$ cat src/rtl/bus_cycle_controller_if.sv
// 68030 bus-side signal bundle between the CPU/decoder side and the cycle controller.
// The slave modport is the controller's view; master is the CPU, decoder and peripherals.
interface bus_cycle_controller_if;
  logic AS_n;
  logic DS_n;
  logic RW;
  logic SEL_ROM;
  logic SEL_SRAM;
  logic SEL_DUART;
  logic SEL_IDE;
  logic SEL_FPU;
  logic IACK_DUART;
  logic IACK_OTHER;
  logic DTACK_DUART_n;
  logic DSACK0_FPU_n;
  logic DSACK1_FPU_n;
  logic DSACK0_n;
  logic DSACK1_n;
  logic BERR_n;
  logic AVEC_n;
  logic IDE_RD_n;
  logic IDE_WR_n;
  logic BUSY;

  modport slave (
    input  AS_n, DS_n, RW,
    input  SEL_ROM, SEL_SRAM, SEL_DUART, SEL_IDE, SEL_FPU, IACK_DUART, IACK_OTHER,
    input  DTACK_DUART_n, DSACK0_FPU_n, DSACK1_FPU_n,
    output DSACK0_n, DSACK1_n, BERR_n, AVEC_n, IDE_RD_n, IDE_WR_n, BUSY
  );

  modport master (
    output AS_n, DS_n, RW,
    output SEL_ROM, SEL_SRAM, SEL_DUART, SEL_IDE, SEL_FPU, IACK_DUART, IACK_OTHER,
    output DTACK_DUART_n, DSACK0_FPU_n, DSACK1_FPU_n,
    input  DSACK0_n, DSACK1_n, BERR_n, AVEC_n, IDE_RD_n, IDE_WR_n, BUSY
  );
endinterface

$ cat src/rtl/bus_cycle_controller.sv
// 68030 bus-cycle sequencer: wait states, DTACK/FPU termination, IDE strobes and BERR watchdog.
// Device selects are latched at cycle start; all sequencing uses the synchronised AS_n/DTACK_n.
module bus_cycle_controller #(
  parameter int ROM_WAIT   = 3,
  parameter int SRAM_WAIT  = 0,
  parameter int IDE_WAIT   = 4,
  parameter int TMO_CYCLES = 200,
  parameter int CNT_W      = 8
) (
  input logic CLK,
  input logic RST_n,
  bus_cycle_controller_if.slave bus
);

  typedef enum logic [2:0] {
    ST_IDLE,
    ST_WAIT,
    ST_DTACK,
    ST_ACK,
    ST_FAULT
  } state_e;

  localparam int S_ROM   = 0;
  localparam int S_SRAM  = 1;
  localparam int S_DUART = 2;
  localparam int S_IDE   = 3;
  localparam int S_FPU   = 4;
  localparam int S_IACKD = 5;
  localparam int S_IACKO = 6;

  state_e             state_q, state_d;
  logic               as_meta_q, as_meta_d, as_s_q, as_s_d;
  logic               dt_meta_q, dt_meta_d, dtack_s_q, dtack_s_d;
  logic [6:0]         sel_q, sel_d, sel_in;
  logic [CNT_W-1:0]   wait_q, wait_d, tmo_q, tmo_d, tmo_inc;
  logic               wait_en_q, wait_en_d;
  logic               tmo_hit, in_ack, fpu_pass, strobe_ok, ack8;

  assign sel_in = {bus.IACK_OTHER, bus.IACK_DUART, bus.SEL_FPU, bus.SEL_IDE,
                   bus.SEL_DUART, bus.SEL_SRAM, bus.SEL_ROM};

  always_ff @(posedge CLK or negedge RST_n) begin
    if (!RST_n) begin
      state_q   <= ST_IDLE;
      as_meta_q <= 1'b1;
      as_s_q    <= 1'b1;
      dt_meta_q <= 1'b1;
      dtack_s_q <= 1'b1;
      sel_q     <= '0;
      wait_q    <= '0;
      tmo_q     <= '0;
      wait_en_q <= 1'b0;
    end else begin
      state_q   <= state_d;
      as_meta_q <= as_meta_d;
      as_s_q    <= as_s_d;
      dt_meta_q <= dt_meta_d;
      dtack_s_q <= dtack_s_d;
      sel_q     <= sel_d;
      wait_q    <= wait_d;
      tmo_q     <= tmo_d;
      wait_en_q <= wait_en_d;
    end
  end

  always_comb begin
    as_meta_d = bus.AS_n;
    as_s_d    = as_meta_q;
    dt_meta_d = bus.DTACK_DUART_n;
    dtack_s_d = dt_meta_q;
    state_d   = state_q;
    sel_d     = sel_q;
    wait_d    = wait_q;
    tmo_d     = tmo_q;
    wait_en_d = wait_en_q;
    tmo_hit   = (tmo_q == CNT_W'(TMO_CYCLES));
    tmo_inc   = (&tmo_q) ? tmo_q : tmo_q + CNT_W'(1);

    unique case (state_q)
      ST_IDLE: begin
        if (!as_s_q) begin
          sel_d     = sel_in;
          tmo_d     = '0;
          wait_d    = '0;
          wait_en_d = 1'b0;
          if (!$onehot0(sel_in)) begin
            state_d = ST_FAULT;
          end else if (sel_in[S_ROM]) begin
            state_d   = ST_WAIT;
            wait_d    = CNT_W'(ROM_WAIT);
            wait_en_d = 1'b1;
          end else if (sel_in[S_SRAM]) begin
            state_d   = ST_WAIT;
            wait_d    = CNT_W'(SRAM_WAIT);
            wait_en_d = 1'b1;
          end else if (sel_in[S_IDE]) begin
            state_d   = ST_WAIT;
            wait_d    = CNT_W'(IDE_WAIT);
            wait_en_d = 1'b1;
          end else if (sel_in[S_DUART] || sel_in[S_IACKD]) begin
            state_d = ST_DTACK;
          end else if (sel_in[S_IACKO] || sel_in[S_FPU]) begin
            state_d = ST_ACK;
          end else begin
            // Unmapped address: only the watchdog can end this cycle
            state_d = ST_WAIT;
          end
        end
      end
      ST_WAIT: begin
        if (as_s_q) begin
          state_d = ST_IDLE;
        end else if (tmo_hit) begin
          state_d = ST_FAULT;
        end else begin
          tmo_d = tmo_inc;
          if (wait_en_q) begin
            if (wait_q == '0) state_d = ST_ACK;
            else              wait_d  = wait_q - CNT_W'(1);
          end
        end
      end
      ST_DTACK: begin
        if (as_s_q) begin
          state_d = ST_IDLE;
        end else if (tmo_hit) begin
          state_d = ST_FAULT;
        end else begin
          tmo_d = tmo_inc;
          if (!dtack_s_q) state_d = ST_ACK;
        end
      end
      ST_ACK, ST_FAULT: begin
        if (as_s_q) state_d = ST_IDLE;
      end
      default: state_d = ST_IDLE;
    endcase
  end

  // FPU acknowledges and IDE strobes use the raw strobes so they drop the instant the CPU lets go
  assign in_ack    = (state_q == ST_ACK);
  assign ack8      = in_ack && (sel_q[S_ROM] || sel_q[S_SRAM] || sel_q[S_DUART] || sel_q[S_IACKD]);
  assign fpu_pass  = in_ack && sel_q[S_FPU] && !bus.AS_n;
  assign strobe_ok = sel_q[S_IDE] && (state_q == ST_WAIT || state_q == ST_ACK)
                     && !bus.AS_n && !bus.DS_n;

  assign bus.DSACK0_n = fpu_pass ? bus.DSACK0_FPU_n : !ack8;
  assign bus.DSACK1_n = fpu_pass ? bus.DSACK1_FPU_n : !(in_ack && sel_q[S_IDE]);
  assign bus.AVEC_n   = !(in_ack && sel_q[S_IACKO]);
  assign bus.BERR_n   = (state_q != ST_FAULT);
  assign bus.IDE_RD_n = !(strobe_ok && bus.RW);
  assign bus.IDE_WR_n = !(strobe_ok && !bus.RW);
  assign bus.BUSY     = (state_q != ST_IDLE);

endmodule
$ cat src/flat_wrapper.sv
// flat-port wrapper written by rule: the top's interface ports become plain ports
module bus_cycle_controller_flat 
#(
  parameter int ROM_WAIT   = 3,
  parameter int SRAM_WAIT  = 0,
  parameter int IDE_WAIT   = 4,
  parameter int TMO_CYCLES = 200,
  parameter int CNT_W      = 8
)
  (CLK, RST_n, bus_AS_n, bus_DS_n, bus_RW, bus_SEL_ROM, bus_SEL_SRAM, bus_SEL_DUART, bus_SEL_IDE, bus_SEL_FPU, bus_IACK_DUART, bus_IACK_OTHER, bus_DTACK_DUART_n, bus_DSACK0_FPU_n, bus_DSACK1_FPU_n, bus_DSACK0_n, bus_DSACK1_n, bus_BERR_n, bus_AVEC_n, bus_IDE_RD_n, bus_IDE_WR_n, bus_BUSY);
  bus_cycle_controller_if bus_i ();
  input logic CLK;
  input logic RST_n;
  input wire logic [$bits(bus_i.AS_n)-1:0] bus_AS_n;
  input wire logic [$bits(bus_i.DS_n)-1:0] bus_DS_n;
  input wire logic [$bits(bus_i.RW)-1:0] bus_RW;
  input wire logic [$bits(bus_i.SEL_ROM)-1:0] bus_SEL_ROM;
  input wire logic [$bits(bus_i.SEL_SRAM)-1:0] bus_SEL_SRAM;
  input wire logic [$bits(bus_i.SEL_DUART)-1:0] bus_SEL_DUART;
  input wire logic [$bits(bus_i.SEL_IDE)-1:0] bus_SEL_IDE;
  input wire logic [$bits(bus_i.SEL_FPU)-1:0] bus_SEL_FPU;
  input wire logic [$bits(bus_i.IACK_DUART)-1:0] bus_IACK_DUART;
  input wire logic [$bits(bus_i.IACK_OTHER)-1:0] bus_IACK_OTHER;
  input wire logic [$bits(bus_i.DTACK_DUART_n)-1:0] bus_DTACK_DUART_n;
  input wire logic [$bits(bus_i.DSACK0_FPU_n)-1:0] bus_DSACK0_FPU_n;
  input wire logic [$bits(bus_i.DSACK1_FPU_n)-1:0] bus_DSACK1_FPU_n;
  output wire logic [$bits(bus_i.DSACK0_n)-1:0] bus_DSACK0_n;
  output wire logic [$bits(bus_i.DSACK1_n)-1:0] bus_DSACK1_n;
  output wire logic [$bits(bus_i.BERR_n)-1:0] bus_BERR_n;
  output wire logic [$bits(bus_i.AVEC_n)-1:0] bus_AVEC_n;
  output wire logic [$bits(bus_i.IDE_RD_n)-1:0] bus_IDE_RD_n;
  output wire logic [$bits(bus_i.IDE_WR_n)-1:0] bus_IDE_WR_n;
  output wire logic [$bits(bus_i.BUSY)-1:0] bus_BUSY;
  assign bus_i.AS_n = bus_AS_n;
  assign bus_i.DS_n = bus_DS_n;
  assign bus_i.RW = bus_RW;
  assign bus_i.SEL_ROM = bus_SEL_ROM;
  assign bus_i.SEL_SRAM = bus_SEL_SRAM;
  assign bus_i.SEL_DUART = bus_SEL_DUART;
  assign bus_i.SEL_IDE = bus_SEL_IDE;
  assign bus_i.SEL_FPU = bus_SEL_FPU;
  assign bus_i.IACK_DUART = bus_IACK_DUART;
  assign bus_i.IACK_OTHER = bus_IACK_OTHER;
  assign bus_i.DTACK_DUART_n = bus_DTACK_DUART_n;
  assign bus_i.DSACK0_FPU_n = bus_DSACK0_FPU_n;
  assign bus_i.DSACK1_FPU_n = bus_DSACK1_FPU_n;
  assign bus_DSACK0_n = bus_i.DSACK0_n;
  assign bus_DSACK1_n = bus_i.DSACK1_n;
  assign bus_BERR_n = bus_i.BERR_n;
  assign bus_AVEC_n = bus_i.AVEC_n;
  assign bus_IDE_RD_n = bus_i.IDE_RD_n;
  assign bus_IDE_WR_n = bus_i.IDE_WR_n;
  assign bus_BUSY = bus_i.BUSY;
  bus_cycle_controller #(.ROM_WAIT(ROM_WAIT), .SRAM_WAIT(SRAM_WAIT), .IDE_WAIT(IDE_WAIT), .TMO_CYCLES(TMO_CYCLES), .CNT_W(CNT_W)) u_core (.CLK(CLK), .RST_n(RST_n), .bus(bus_i));
endmodule
$ cat config.mk
export PLATFORM = asap7
export DESIGN_NAME = bus_cycle_controller_flat
export DESIGN_NICKNAME = d
export VERILOG_FILES = /design/src/rtl/bus_cycle_controller_if.sv /design/src/rtl/bus_cycle_controller.sv /design/src/flat_wrapper.sv
export SDC_FILE = /design/constraint.sdc
export NUM_CORES = 1
export LEC_CHECK = 0
export ABC_AREA = 1
export BUFFER_PORTS_ARGS = -buffer_cell BUFx2_ASAP7_75t_R
export CORE_MARGIN = 1.2
export CORE_UTILIZATION = 55
export CORNER = BC
export DETAILED_ROUTE_END_ITERATION = 6
export PLACE_DENSITY = 0.87
export SLEW_MARGIN = 40
export SYNTH_ARGS = -nofsm -noshare
export SYNTH_HDL_FRONTEND = slang
export SYNTH_SLANG_ARGS = --single-unit
$ cat constraint.sdc
# times in ps, capacitances in fF
create_clock -name CLK -period 370 [get_ports CLK]
set_input_delay 74 -clock CLK [delete_from_list [all_inputs] [get_ports CLK]]
set_output_delay 74 -clock CLK [all_outputs]
set_load 2 [all_outputs]
-- Word-level counts from Yosys, hierarchy flattened
Index checks and enable logic that the tools add are counted.
- flip-flop bits (word level): 31
- bits in latches: 0
- memory bits (writable): 0
- ROM bits: 0
- input bits: 15
- word-level logic and storage cells: 110
- memories: 0
- add/subtract/negate cells: 8
- multipliers: 0
- divide/modulo/power cells: 0
- order comparisons: 1
- equal/unequal tests: 18
- shifts and indexed selects: 0
- muxes and demuxes: 37
- bitwise gates (word level): 1
- reductions and logical operators: 36
- operator list (cell ; number):
    2-to-1 mux 8 bit ; 12
    2-to-1 mux 3 bit ; 15
    case mux 8 bit (2 select lines) ; 2
    inequality test 2 bit (second input constant) ; 7
    case mux 3 bit (4 select lines) ; 1
    logical AND 1 bit ; 10
    AND reduction 5 bit ; 2
    adder 8 x 1 -> 8 bit (second input constant) ; 1
    == test 8 bit (second input constant) ; 1
    logical NOT 1 bit ; 8
    logical NOT 8 bit ; 1
    inequality test 4 x 1 -> 1 bit (second input constant) ; 2
    AND reduction 8 bit ; 1
    subtractor 8 x 1 -> 8 bit (second input constant) ; 1
    adder 1 x 1 -> 2 bit ; 3
    adder 3 bit ; 2
    == test 3 x 2 -> 1 bit (second input constant) ; 2
    logical OR 1 bit ; 6
    2-to-1 mux 1 bit ; 6
    AND reduction 6 bit ; 1
    inequality test 2 x 1 -> 1 bit (second input constant) ; 2
    inequality test 4 x 3 -> 1 bit (second input constant) ; 1
    nonzero test 2 bit ; 2
    OR reduction 2 bit ; 2
    other kinds (10) ; 10

-- Longest topological paths before layout
Gate-level depths: netlist (run 1).
- depth in word-level cells: 9
- mapped depth: 10
- gate-level depth less buffers: 10

-- Worst setup path after synthesis (run 1)
No wires, ideal clock.
- kind: input-to-output
- start point: input bus_AS_n
- end point: output bus_DSACK0_n
- arrival: 135.9 ps
- data required time: 296.0 ps
- setup slack: 160.1 ps
- cell stages on the path: 4
- path buffers: 0
- path through: INVx1 -> NAND2x1 -> AND5x1 -> OR4x1
- longest elaborated chain between the ends: 3
- RTL lines (element ; line ; RTL):
    start: declaration ; flat_wrapper.sv:14 ; input wire logic [$bits(bus_i.AS_n)-1:0] bus_AS_n;
    logical NOT 1 bit ; bus_cycle_controller.sv:143 ; assign fpu_pass = in_ack && sel_q[S_FPU] && !bus.AS_n;
    logical AND 1 bit ; bus_cycle_controller.sv:143 ;
    2-to-1 mux 1 bit ; bus_cycle_controller.sv:147 ; assign bus.DSACK0_n = fpu_pass ? bus.DSACK0_FPU_n : !ack8;
    end: declaration ; flat_wrapper.sv:27 ; output wire logic [$bits(bus_i.DSACK0_n)-1:0] bus_DSACK0_n;
No other way between the ends.

-- Worst setup path after layout (run 1)
- start point: register u_core.state_q[1]
- end point: output bus_DSACK1_n
- longest elaborated chain between the ends: 4
- RTL lines (element ; line ; RTL):
    start: declaration ; bus_cycle_controller.sv:31 ; state_e state_q, state_d;
    start signal: assignment ; bus_cycle_controller.sv:54 ; state_q <= state_d;
    == test 3 x 2 -> 1 bit * ; bus_cycle_controller.sv:141 ; assign in_ack = (state_q == ST_ACK);
    logical AND 1 bit, on equally long branches ; bus_cycle_controller.sv:148, bus_cycle_controller.sv:143 ;
    logical NOT 1 bit / logical AND 1 bit (equally long branches) ; bus_cycle_controller.sv:148, bus_cycle_controller.sv:143 ;
    2-to-1 mux 1 bit * ; bus_cycle_controller.sv:148 ; assign bus.DSACK1_n = fpu_pass ? bus.DSACK1_FPU_n : !(in_ack && sel_q[S_IDE]);
    end: declaration ; flat_wrapper.sv:28 ; output wire logic [$bits(bus_i.DSACK1_n)-1:0] bus_DSACK1_n;
Every way passes the cells marked *; elsewhere a longest branch is shown, timed or not.

==> results of run 1 <==
==> path summary, 6_finish.rpt <==
kind,end,slack [ps]
worst min-delay path,u_core.dtack_s_q$_DFF_PN1_,30
min in group asynchronous,u_core.sel_q[0]$_DFFE_PN0P_,52
max in group asynchronous,u_core.as_s_q$_DFF_PN1_,267
worst max register to register,u_core.wait_q[2]$_DFFE_PN0P_,134
worst max-delay path,bus_DSACK1_n,104
worst min register to register,u_core.dtack_s_q$_DFF_PN1_,30
==> flip-flops by register name (all words and copies together) (netlist names) <==
name	count
u_core.state_q	3
u_core.sel_q	7
u_core.dt_meta_q	1
u_core.dtack_s_q	1
u_core.wait_en_q	1
u_core.as_s_q	1
u_core.as_meta_q	1
u_core.wait_q	8
u_core.tmo_q	8
==> Yosys cell counts, types with 2 or more instances <==
| cell | instances | area share [%] |
|---|---|---|
| INVx2 | 3 | 0.56 |
| DFFASRHQNx1 | 31 | 37 |
| OR4x1 | 2 | 0.65 |
| AO21x1 | 11 | 3.1 |
| OAI21x1 | 21 | 7.8 |
| INVx3 | 7 | 1.6 |
| NOR2x2 | 4 | 1.9 |
| AND2x4 | 2 | 0.93 |
| OAI22x1 | 5 | 2.3 |
| XOR2x2 | 2 | 1.0 |
| AO22x1 | 2 | 0.84 |
| INVx1 | 27 | 3.8 |
| OA21x2 | 4 | 1.3 |
| AOI21x1 | 10 | 3.7 |
| NAND2x1 | 40 | 11 |
| BUFx6f | 2 | 0.93 |
| XNOR2x2 | 2 | 1.0 |
| AND2x2 | 5 | 1.4 |
| NOR2x1 | 22 | 6.1 |
| OR5x1 | 2 | 0.74 |
| AOI22x1 | 2 | 0.93 |
| OR2x2 | 4 | 1.1 |
| NAND2x2 | 6 | 2.8 |
| NAND3x1 | 3 | 1.5 |
| AND3x1 | 10 | 2.8 |
==> logic make-up after synthesis <==
family / after synthesis
flops: 31
simple gates: 105
compound gates: 55
fa+ha+maj: 1
buf+inv: 40
other cells: 1
xor+xnor: 4
==> cell type report <==
cell class                 instances  share of cell area [%]
multi-input combinational        165                    47.9
sequential                        31                    32.4
inverter                          37                    5.15
tap                               54                    4.35
timing repair buffer              21                    4.23
tie                               31                    3.74
clock buffer                       8                    2.17
==> report_power, final <==
| part | leakage, nW | switching (mW) | internal [mW] |
|---|---|---|---|
| Sequential | 3.29 | 0.0275 | 0.124 |
| Clock | 0.565 | 0.0430 | 0.0457 |
| Combinational | 14.8 | 0.148 | 0.0897 |
| Total | 18.7 | 0.219 | 0.260 |
==> worst max-delay path: cells and delay by family (launching register included) <==
family	cells	cell delay (ps)
AOI/OAI and AO/OA	2	27
buffers and inverters	2	37
DFF	1	58
and+or+nand+nor	1	32
==> layer usage <==
metal	GRT usage, %	vias to the layer above
M7	0	-
M6	0	0
M5	2.78	0
M4	1.97	25
M3	14.1	107
M2	14.5	1175
M1	-	844
==> cells in the final DEF (no fill, tap or decap), types with 3 or more instances in the layout <==
| cell type | instances |
|---|---|
| AND2x2 | 5 |
| AND3x1 | 10 |
| AO21x1 | 11 |
| AOI21x1 | 10 |
| BUFx2 | 27 |
| DFFASRHQNx1 | 31 |
| INVx1 | 27 |
| INVx2 | 3 |
| INVx3 | 7 |
| NAND2x1 | 40 |
| NAND2x2 | 6 |
| NAND3x1 | 3 |
| NOR2x1 | 22 |
| NOR2x2 | 4 |
| OA21x2 | 4 |
| OAI21x1 | 21 |
| OAI22x1 | 5 |
| OR2x2 | 4 |
| TIEHIx1 | 31 |
==> flow_summary.ini, run 1 <==
[timing]
relSlewSlack_pct = 65.9
rsz0062_at_grt = no
setup_viol = 0
final.setup.tns_ps = 0
tightestPinTransition_ps = 109
whs_ps = 30.0
slew_violations = 0
finClkSkew_ps = 3.68
final.setup.worst_slack_ps = 104
finalCritPeriodShare_pct = 72.0
hold_viol = 0
max_freq_ghz = 3.75
period_needed_ps = 266

[clock_tree]
clk-insertion-delay-late_ps = 38
clock_sinks = 31
postCtsSetupBuffers = 0
htree_levels = 2
cts-root-buf = BUFx2
clk_path_buf_depth = 2
cts_tree = built
holdBufCountCts = 0
cts.reportedPaths.clkPinSlew_ps = 23
cts_made_buffers = 5
cts_resized = 0

[placed_design]
io_buffers = 21
dp_cells = 339
place.gp.congestion = 0.532
hpwlAfterDp_um = 410
placed_area_um2 = 35.4
dp_slack_ps = 128

[power]
p_leak_nw = 18.7
ir_drop_uv = 3240
total_power_mw = 0.478
powerDensity_nw_per_um2 = 13200

[routing]
drt_iter0_markers = 51
m3_length_um = 274
ant_nets = 0
routedWlPerCell_um = 1.50
vias = 2151
drc = 0
vias_per_cell = 6.20
drt-total-wl_um = 519
wl_m2_um = 186
wl_m4_um = 34
top_layer = M5
firstDrtPassIters = 2

[yosys]
ys_ff_latch = 31
synthArstFlopShare_pct = 100
yosysSeqAreaShare_pct = 37.4
synth_area_um2 = 31.4
synth_area_per_cell_um2 = 0.132
ys_warn_count = 1
synth_compound_area_share_pct = 20.0
synth_cells = 237
synth_xor_area_share_pct = 2.04
synth-simple-area-share_pct = 32.9
yosys.cell_types.count = 33
yosys_most_used_dff = DFFASRHQNx1
synth_comb_area_leader = simple AND/OR/NAND/NOR gates
synth_adder_area_share_pct = 0.418

[global_routing]
grt_pass1_vias = 2056
grt_pass1_wl_um = 884
gr-total-overflow = 0
grt.total_usage_pct = 6.87
grt_max_degree = 32

[critical_path]
reg2reg_depth = 8
cp_max_fo = 6
worstPathArrival_ps = 192
crit_slowest_cell = DFFASRHQNx1
reg2reg_from = u_core.state_q[0]$_DFFE_PN0P_
path_class = flop to primary output
start_kind = flop
max_stage_delay_ps = 58
startpoint = u_core.state_q[1]$_DFFE_PN0P_
required_ps = 296
crit_chain = INVx2, AND3x1, OAI21x1, AO21x1, BUFx2
cp-end-kind = primary output

[finish]
layout-drive-gt1-share_pct = 23.9
num_antenna_cells = 0
syn_to_final_growth_pct = 15.4
fin_nets = 307
final_area_um2 = 36.2
multiInputGateArea_um2 = 17.4
utilization_pct = 66.2
ff_latch_area_um2 = 11.8
fin_cells = 347
fillerInstances = 282

[die]
pin_count = 22
die-area_um2 = 99.1
die_h_um = 9.95
coreArea_um2 = 54.7
rows = 27
die_x_um = 9.95
start_util_pct = 57.4

[hold_path]
whs_path_depth = 1
min_from = u_core.dt_meta_q$_DFF_PN1_
hp-class = flop to flop

[outcome]
status = finished, final reports clean

[job]
cap_violations = 0
Note: power is estimated with default switching activity, not from simulation.
==> run 2, diff against run 1 <==
clock period = 250 ps   (was 370 ps; I/O delays follow)
==> run 2 against run 1 <==
Global-route usage up 0.24 points. Largest power group unchanged. Via count is 0.93% lower. Total power is 49% higher. Clock skew is 0.42 ps lower. Sequential cell count is the same. Final cell count grew 0.86%. Sequential power grew 47%. Register-to-register slack lost 100 ps. First-iteration DRC count is 14% lower. Non-clock buffer count up 3. Worst hold slack worse by 20 ps. Worst setup slack worse by 97 ps. Largest cell class unchanged.
==> flow_summary.ini, run 2 (synthesis results as in run 1) <==
[clock_tree]
holdBufCountCts = 0
cts_resized = 0
cts.reportedPaths.clkPinSlew_ps = 22
clock_sinks = 31
htree_levels = 2
cts_tree = built
clk-insertion-delay-late_ps = 37
cts-root-buf = BUFx2
cts_made_buffers = 5
clk_path_buf_depth = 2
postCtsSetupBuffers = 0

[routing]
vias = 2131
vias_per_cell = 6.09
routedWlPerCell_um = 1.53
ant_nets = 0
drt-total-wl_um = 536
firstDrtPassIters = 4
drc = 0
drt_iter0_markers = 44

[timing]
hold_viol = 0
max_freq_ghz = 4.11
rsz0062_at_grt = no
whs_ps = 10.0
tightestPinTransition_ps = 109
finalCritPeriodShare_pct = 97.3
slew_violations = 0
final.setup.tns_ps = 0
setup_viol = 0
relSlewSlack_pct = 65.9
finClkSkew_ps = 3.26
period_needed_ps = 243

[finish]
syn_to_final_growth_pct = 16.1
final_common_cell = NAND2x1
layout-drive-gt1-share_pct = 24.7
top_regs = u_core.tmo_q (8), u_core.wait_q (8), u_core.sel_q (7)
num_antenna_cells = 0
layout_common_cells = NAND2x1, DFFASRHQNx1, TIEHIx1
fin_nets = 310

[global_routing]
use_m4_pct = 1.81
grt_util_m2_pct = 15.2
grt_max_degree = 32
grt_pass1_vias = 2069
gr-total-overflow = 0
grt_pass1_wl_um = 901
grt.total_usage_pct = 7.11
grt_most_used_layer = M2
use_m3_pct = 14.7

[power]
ir_drop_uv = 5380
p_leak_nw = 18.9
powerDensity_nw_per_um2 = 19600
total_power_mw = 0.714

[critical_path]
cp_top_family = flip-flops
crit_slowest_cell = DFFASRHQNx1
worstPathArrival_ps = 193
required_ps = 200
cp-end-kind = primary output
cp_max_fo = 6
max_stage_delay_ps = 58
start_kind = flop
path_class = flop to primary output
crit_chain = INVx2, AND3x1, OAI21x1, AO21x1, BUFx2
worstPathBufferInverterCount = 2

[placed_design]
hpwlAfterDp_um = 425
io_buffers = 21
place.gp.congestion = 0.554

[hold_path]
hp-class = input pin to flop

[job]
cap_violations = 0

[die]
rows = 27
die_h_um = 9.95
pin_count = 22
coreArea_um2 = 54.7
die_x_um = 9.95
die-area_um2 = 99.1
start_util_pct = 57.4

[outcome]
status = finished, final reports clean
==> run 2: changes by cell type in the layout (fill, tap and decap cells not counted), sizes merged <==
cell and delta:
BUF +3
==> run 2: area by class of cell <==
| cell class | instances | area [um2] |
|---|---|---|
| multi-input combinational | 165 | 17.4 |
| sequential | 31 | 11.8 |
| tap | 54 | 1.57 |
| fill | 295 | 18.3 |
| tie | 31 | 1.36 |
| inverter | 37 | 1.87 |
| clock buffer | 8 | 0.744 |
| timing repair buffer | 24 | 1.79 |
==> run 2: path summary, 6_finish.rpt <==
check                                               from                           end  slack (ps)  cells past startpoint
setup / recovery           u_core.state_q[1]$_DFFE_PN0P_                  bus_DSACK1_n           7                      5
hold / removal                         bus_DTACK_DUART_n    u_core.dt_meta_q$_DFF_PN1_          10                      1
setup reg to reg           u_core.state_q[1]$_DFFE_PN0P_  u_core.wait_q[1]$_DFFE_PN0P_          34                      7
hold reg to reg               u_core.as_meta_q$_DFF_PN1_       u_core.as_s_q$_DFF_PN1_          32                      1
max in group asynchronous                          RST_n       u_core.as_s_q$_DFF_PN1_         173                      1
min in group asynchronous                          RST_n   u_core.sel_q[5]$_DFFE_PN0P_          25                      1
==> run 2: worst register-to-register path, stage by stage, from the launching register on <==
cell and delay (ps):
DFFASRHQNx1 58, INVx2 22, NOR2x2 14, AND2x4 23, INVx3 14, OAI21x1 34, OR2x2 31, OAI21x1 6
==> run 2: stage by stage <==
stage	utilization [%]	setup WS, ps	std cells	instance area, um2
after floorplan	-	45.1	267	32.7
after global placement	65.1	39.5	341	35.6
after detailed placement	65.1	39.1	341	35.6
after CTS	66.5	7.23	349	36.4
after global routing	66.6	1.21	350	36.5
final	66.6	6.66	350	36.5
==> run 2: where the power goes <==
| part | switching [mW] | leakage [nW] | internal [mW] |
|---|---|---|---|
| Sequential | 0.0392 | 3.29 | 0.184 |
| Clock | 0.0627 | 0.533 | 0.0639 |
| Combinational | 0.223 | 15.1 | 0.142 |
==> run 2: layer usage <==
layer  up-vias  wire [um]
M1         850          -
M2        1137        188
M3         119        277
M4          25         43
M5           0         26
M6           0          0
M7           -          0
==> run 3, diff against run 2 <==
HOLD_SLACK_MARGIN = 12.0   (was not set)
==> run 3 against run 2 <==
Global-route usage rose by 0.051 points. Sequential power barely moved. First-iteration DRC count rose by 6.8%. Critical path depth did not move. Clock skew rose by 0.065 ps. Die area did not move. Sequential share of layout area fell by 0.13 points. Utilization rose by 0.27 points. Via count rose by 2.0%. Fmax barely moved. Cell area rose by 0.40%.
==> flow_summary.ini, run 3 (synthesis results as in run 1) <==
[global_routing]
grt_pass1_vias = 2082
grt.total_usage_pct = 7.16
grt_max_degree = 32
gr-total-overflow = 0
grt_pass1_wl_um = 908

[routing]
drt-total-wl_um = 543
vias_per_cell = 6.18
drc = 0
drt_iter0_markers = 47
ant_nets = 0
routedWlPerCell_um = 1.54
vias = 2174
firstDrtPassIters = 4

[finish]
utilization_pct = 66.9
fin_nets = 312
final_common_cell = NAND2x1
fillerInstances = 296
layout-drive-gt1-share_pct = 25.2
syn_to_final_growth_pct = 16.6
layout_common_cells = NAND2x1, DFFASRHQNx1, TIEHIx1
num_antenna_cells = 0
top_regs = u_core.tmo_q (8), u_core.wait_q (8), u_core.sel_q (7)
fin_cells = 352

[placed_design]
hpwlAfterDp_um = 425
io_buffers = 21
dp_cells = 341
place.gp.congestion = 0.554
dp_slack_ps = 39.1

[clock_tree]
clock_sinks = 31
cts_made_buffers = 5
cts_resized = 0
clk-insertion-delay-late_ps = 37
clk_path_buf_depth = 2
cts_tree = built
cts.reportedPaths.clkPinSlew_ps = 22
htree_levels = 2
cts-root-buf = BUFx2

[critical_path]
max_stage_delay_ps = 58
worstPathArrival_ps = 193
cp_top_family = flip-flops
path_class = flop to primary output
required_ps = 200
r2r_setup_slack_ps = 34
crit_chain = INVx2, AND3x1, OAI21x1, AO21x1, BUFx2
cp_max_fo = 6
worstPathBufferInverterCount = 2
crit_slowest_cell = DFFASRHQNx1
start_kind = flop
cp-end-kind = primary output

[die]
die_h_um = 9.95
coreArea_um2 = 54.7
die_x_um = 9.95
start_util_pct = 57.4
pin_count = 22
die-area_um2 = 99.1
rows = 27

[timing]
setup_viol = 0
finClkSkew_ps = 3.32
finalCritPeriodShare_pct = 97.4
relSlewSlack_pct = 65.3
tightestPinTransition_ps = 111
max_freq_ghz = 4.11
final.setup.tns_ps = 0
hold_viol = 0
slew_violations = 0
period_needed_ps = 243
rsz0062_at_grt = no
final.setup.worst_slack_ps = 6.51

[power]
powerDensity_nw_per_um2 = 19500
p_leak_nw = 19.0
ir_drop_uv = 5390

[job]
cap_violations = 0

[hold_path]
hp-class = input pin to flop

[outcome]
status = finished, final reports clean
## run 3: cell count changes in the layout (fill, tap and decap cells not counted)
cell and change:
BUFx2 +2
## run 3: metal layers
layer | up-vias | routed length [um] | track usage (%)
M1 | 854 | - | -
M2 | 1157 | 186 | 15.2
M3 | 138 | 279 | 14.8
M4 | 25 | 50 | 1.89
M5 | 0 | 26 | 2.78
M6 | 0 | 0 | 0
M7 | - | 0 | 0
## run 3: power breakdown
part           internal, mW  switching [mW]
Clock                0.0639          0.0626
Combinational         0.142           0.223
Sequential            0.184          0.0394
Total                 0.390           0.325
## run 3: path summary, 6_finish.rpt
kind / cells after the start / from / to
setup / recovery: 5 / u_core.state_q[1]$_DFFE_PN0P_ / bus_DSACK1_n
hold / removal: 2 / bus_DTACK_DUART_n / u_core.dt_meta_q$_DFF_PN1_
setup reg to reg: 7 / u_core.state_q[1]$_DFFE_PN0P_ / u_core.wait_q[1]$_DFFE_PN0P_
hold reg to reg: 1 / u_core.as_meta_q$_DFF_PN1_ / u_core.as_s_q$_DFF_PN1_
max in group asynchronous: 1 / RST_n / u_core.as_s_q$_DFF_PN1_
min in group asynchronous: 1 / RST_n / u_core.sel_q[5]$_DFFE_PN0P_
## run 3: final cells by class
type | instances | area (um2) | share of cell area (%)
inverter | 37 | 1.87 | 5.10
tap | 54 | 1.57 | 4.30
tie | 31 | 1.36 | 3.71
clock buffer | 8 | 0.744 | 2.03
timing repair buffer | 26 | 1.94 | 5.30
multi-input combinational | 165 | 17.4 | 47.5
sequential | 31 | 11.8 | 32.1
## run 3: metrics by stage
step	instance area, um2	hold slack, ps	total power [mW]
floorplan	32.7	24.2	0.535
global placement	35.6	31.0	0.581
detailed placement	35.6	32.3	0.586
CTS	36.5	20.6	0.712
global route	36.6	19.8	0.742
finish	36.6	22.4	0.714
## run 3: repair_timing
action | CTS | global route
setup buffers | 0 | 1
hold endpoints to repair | 2 | 0
hold buffers | 2 | 0
setup endpoints to repair | 0 | 2
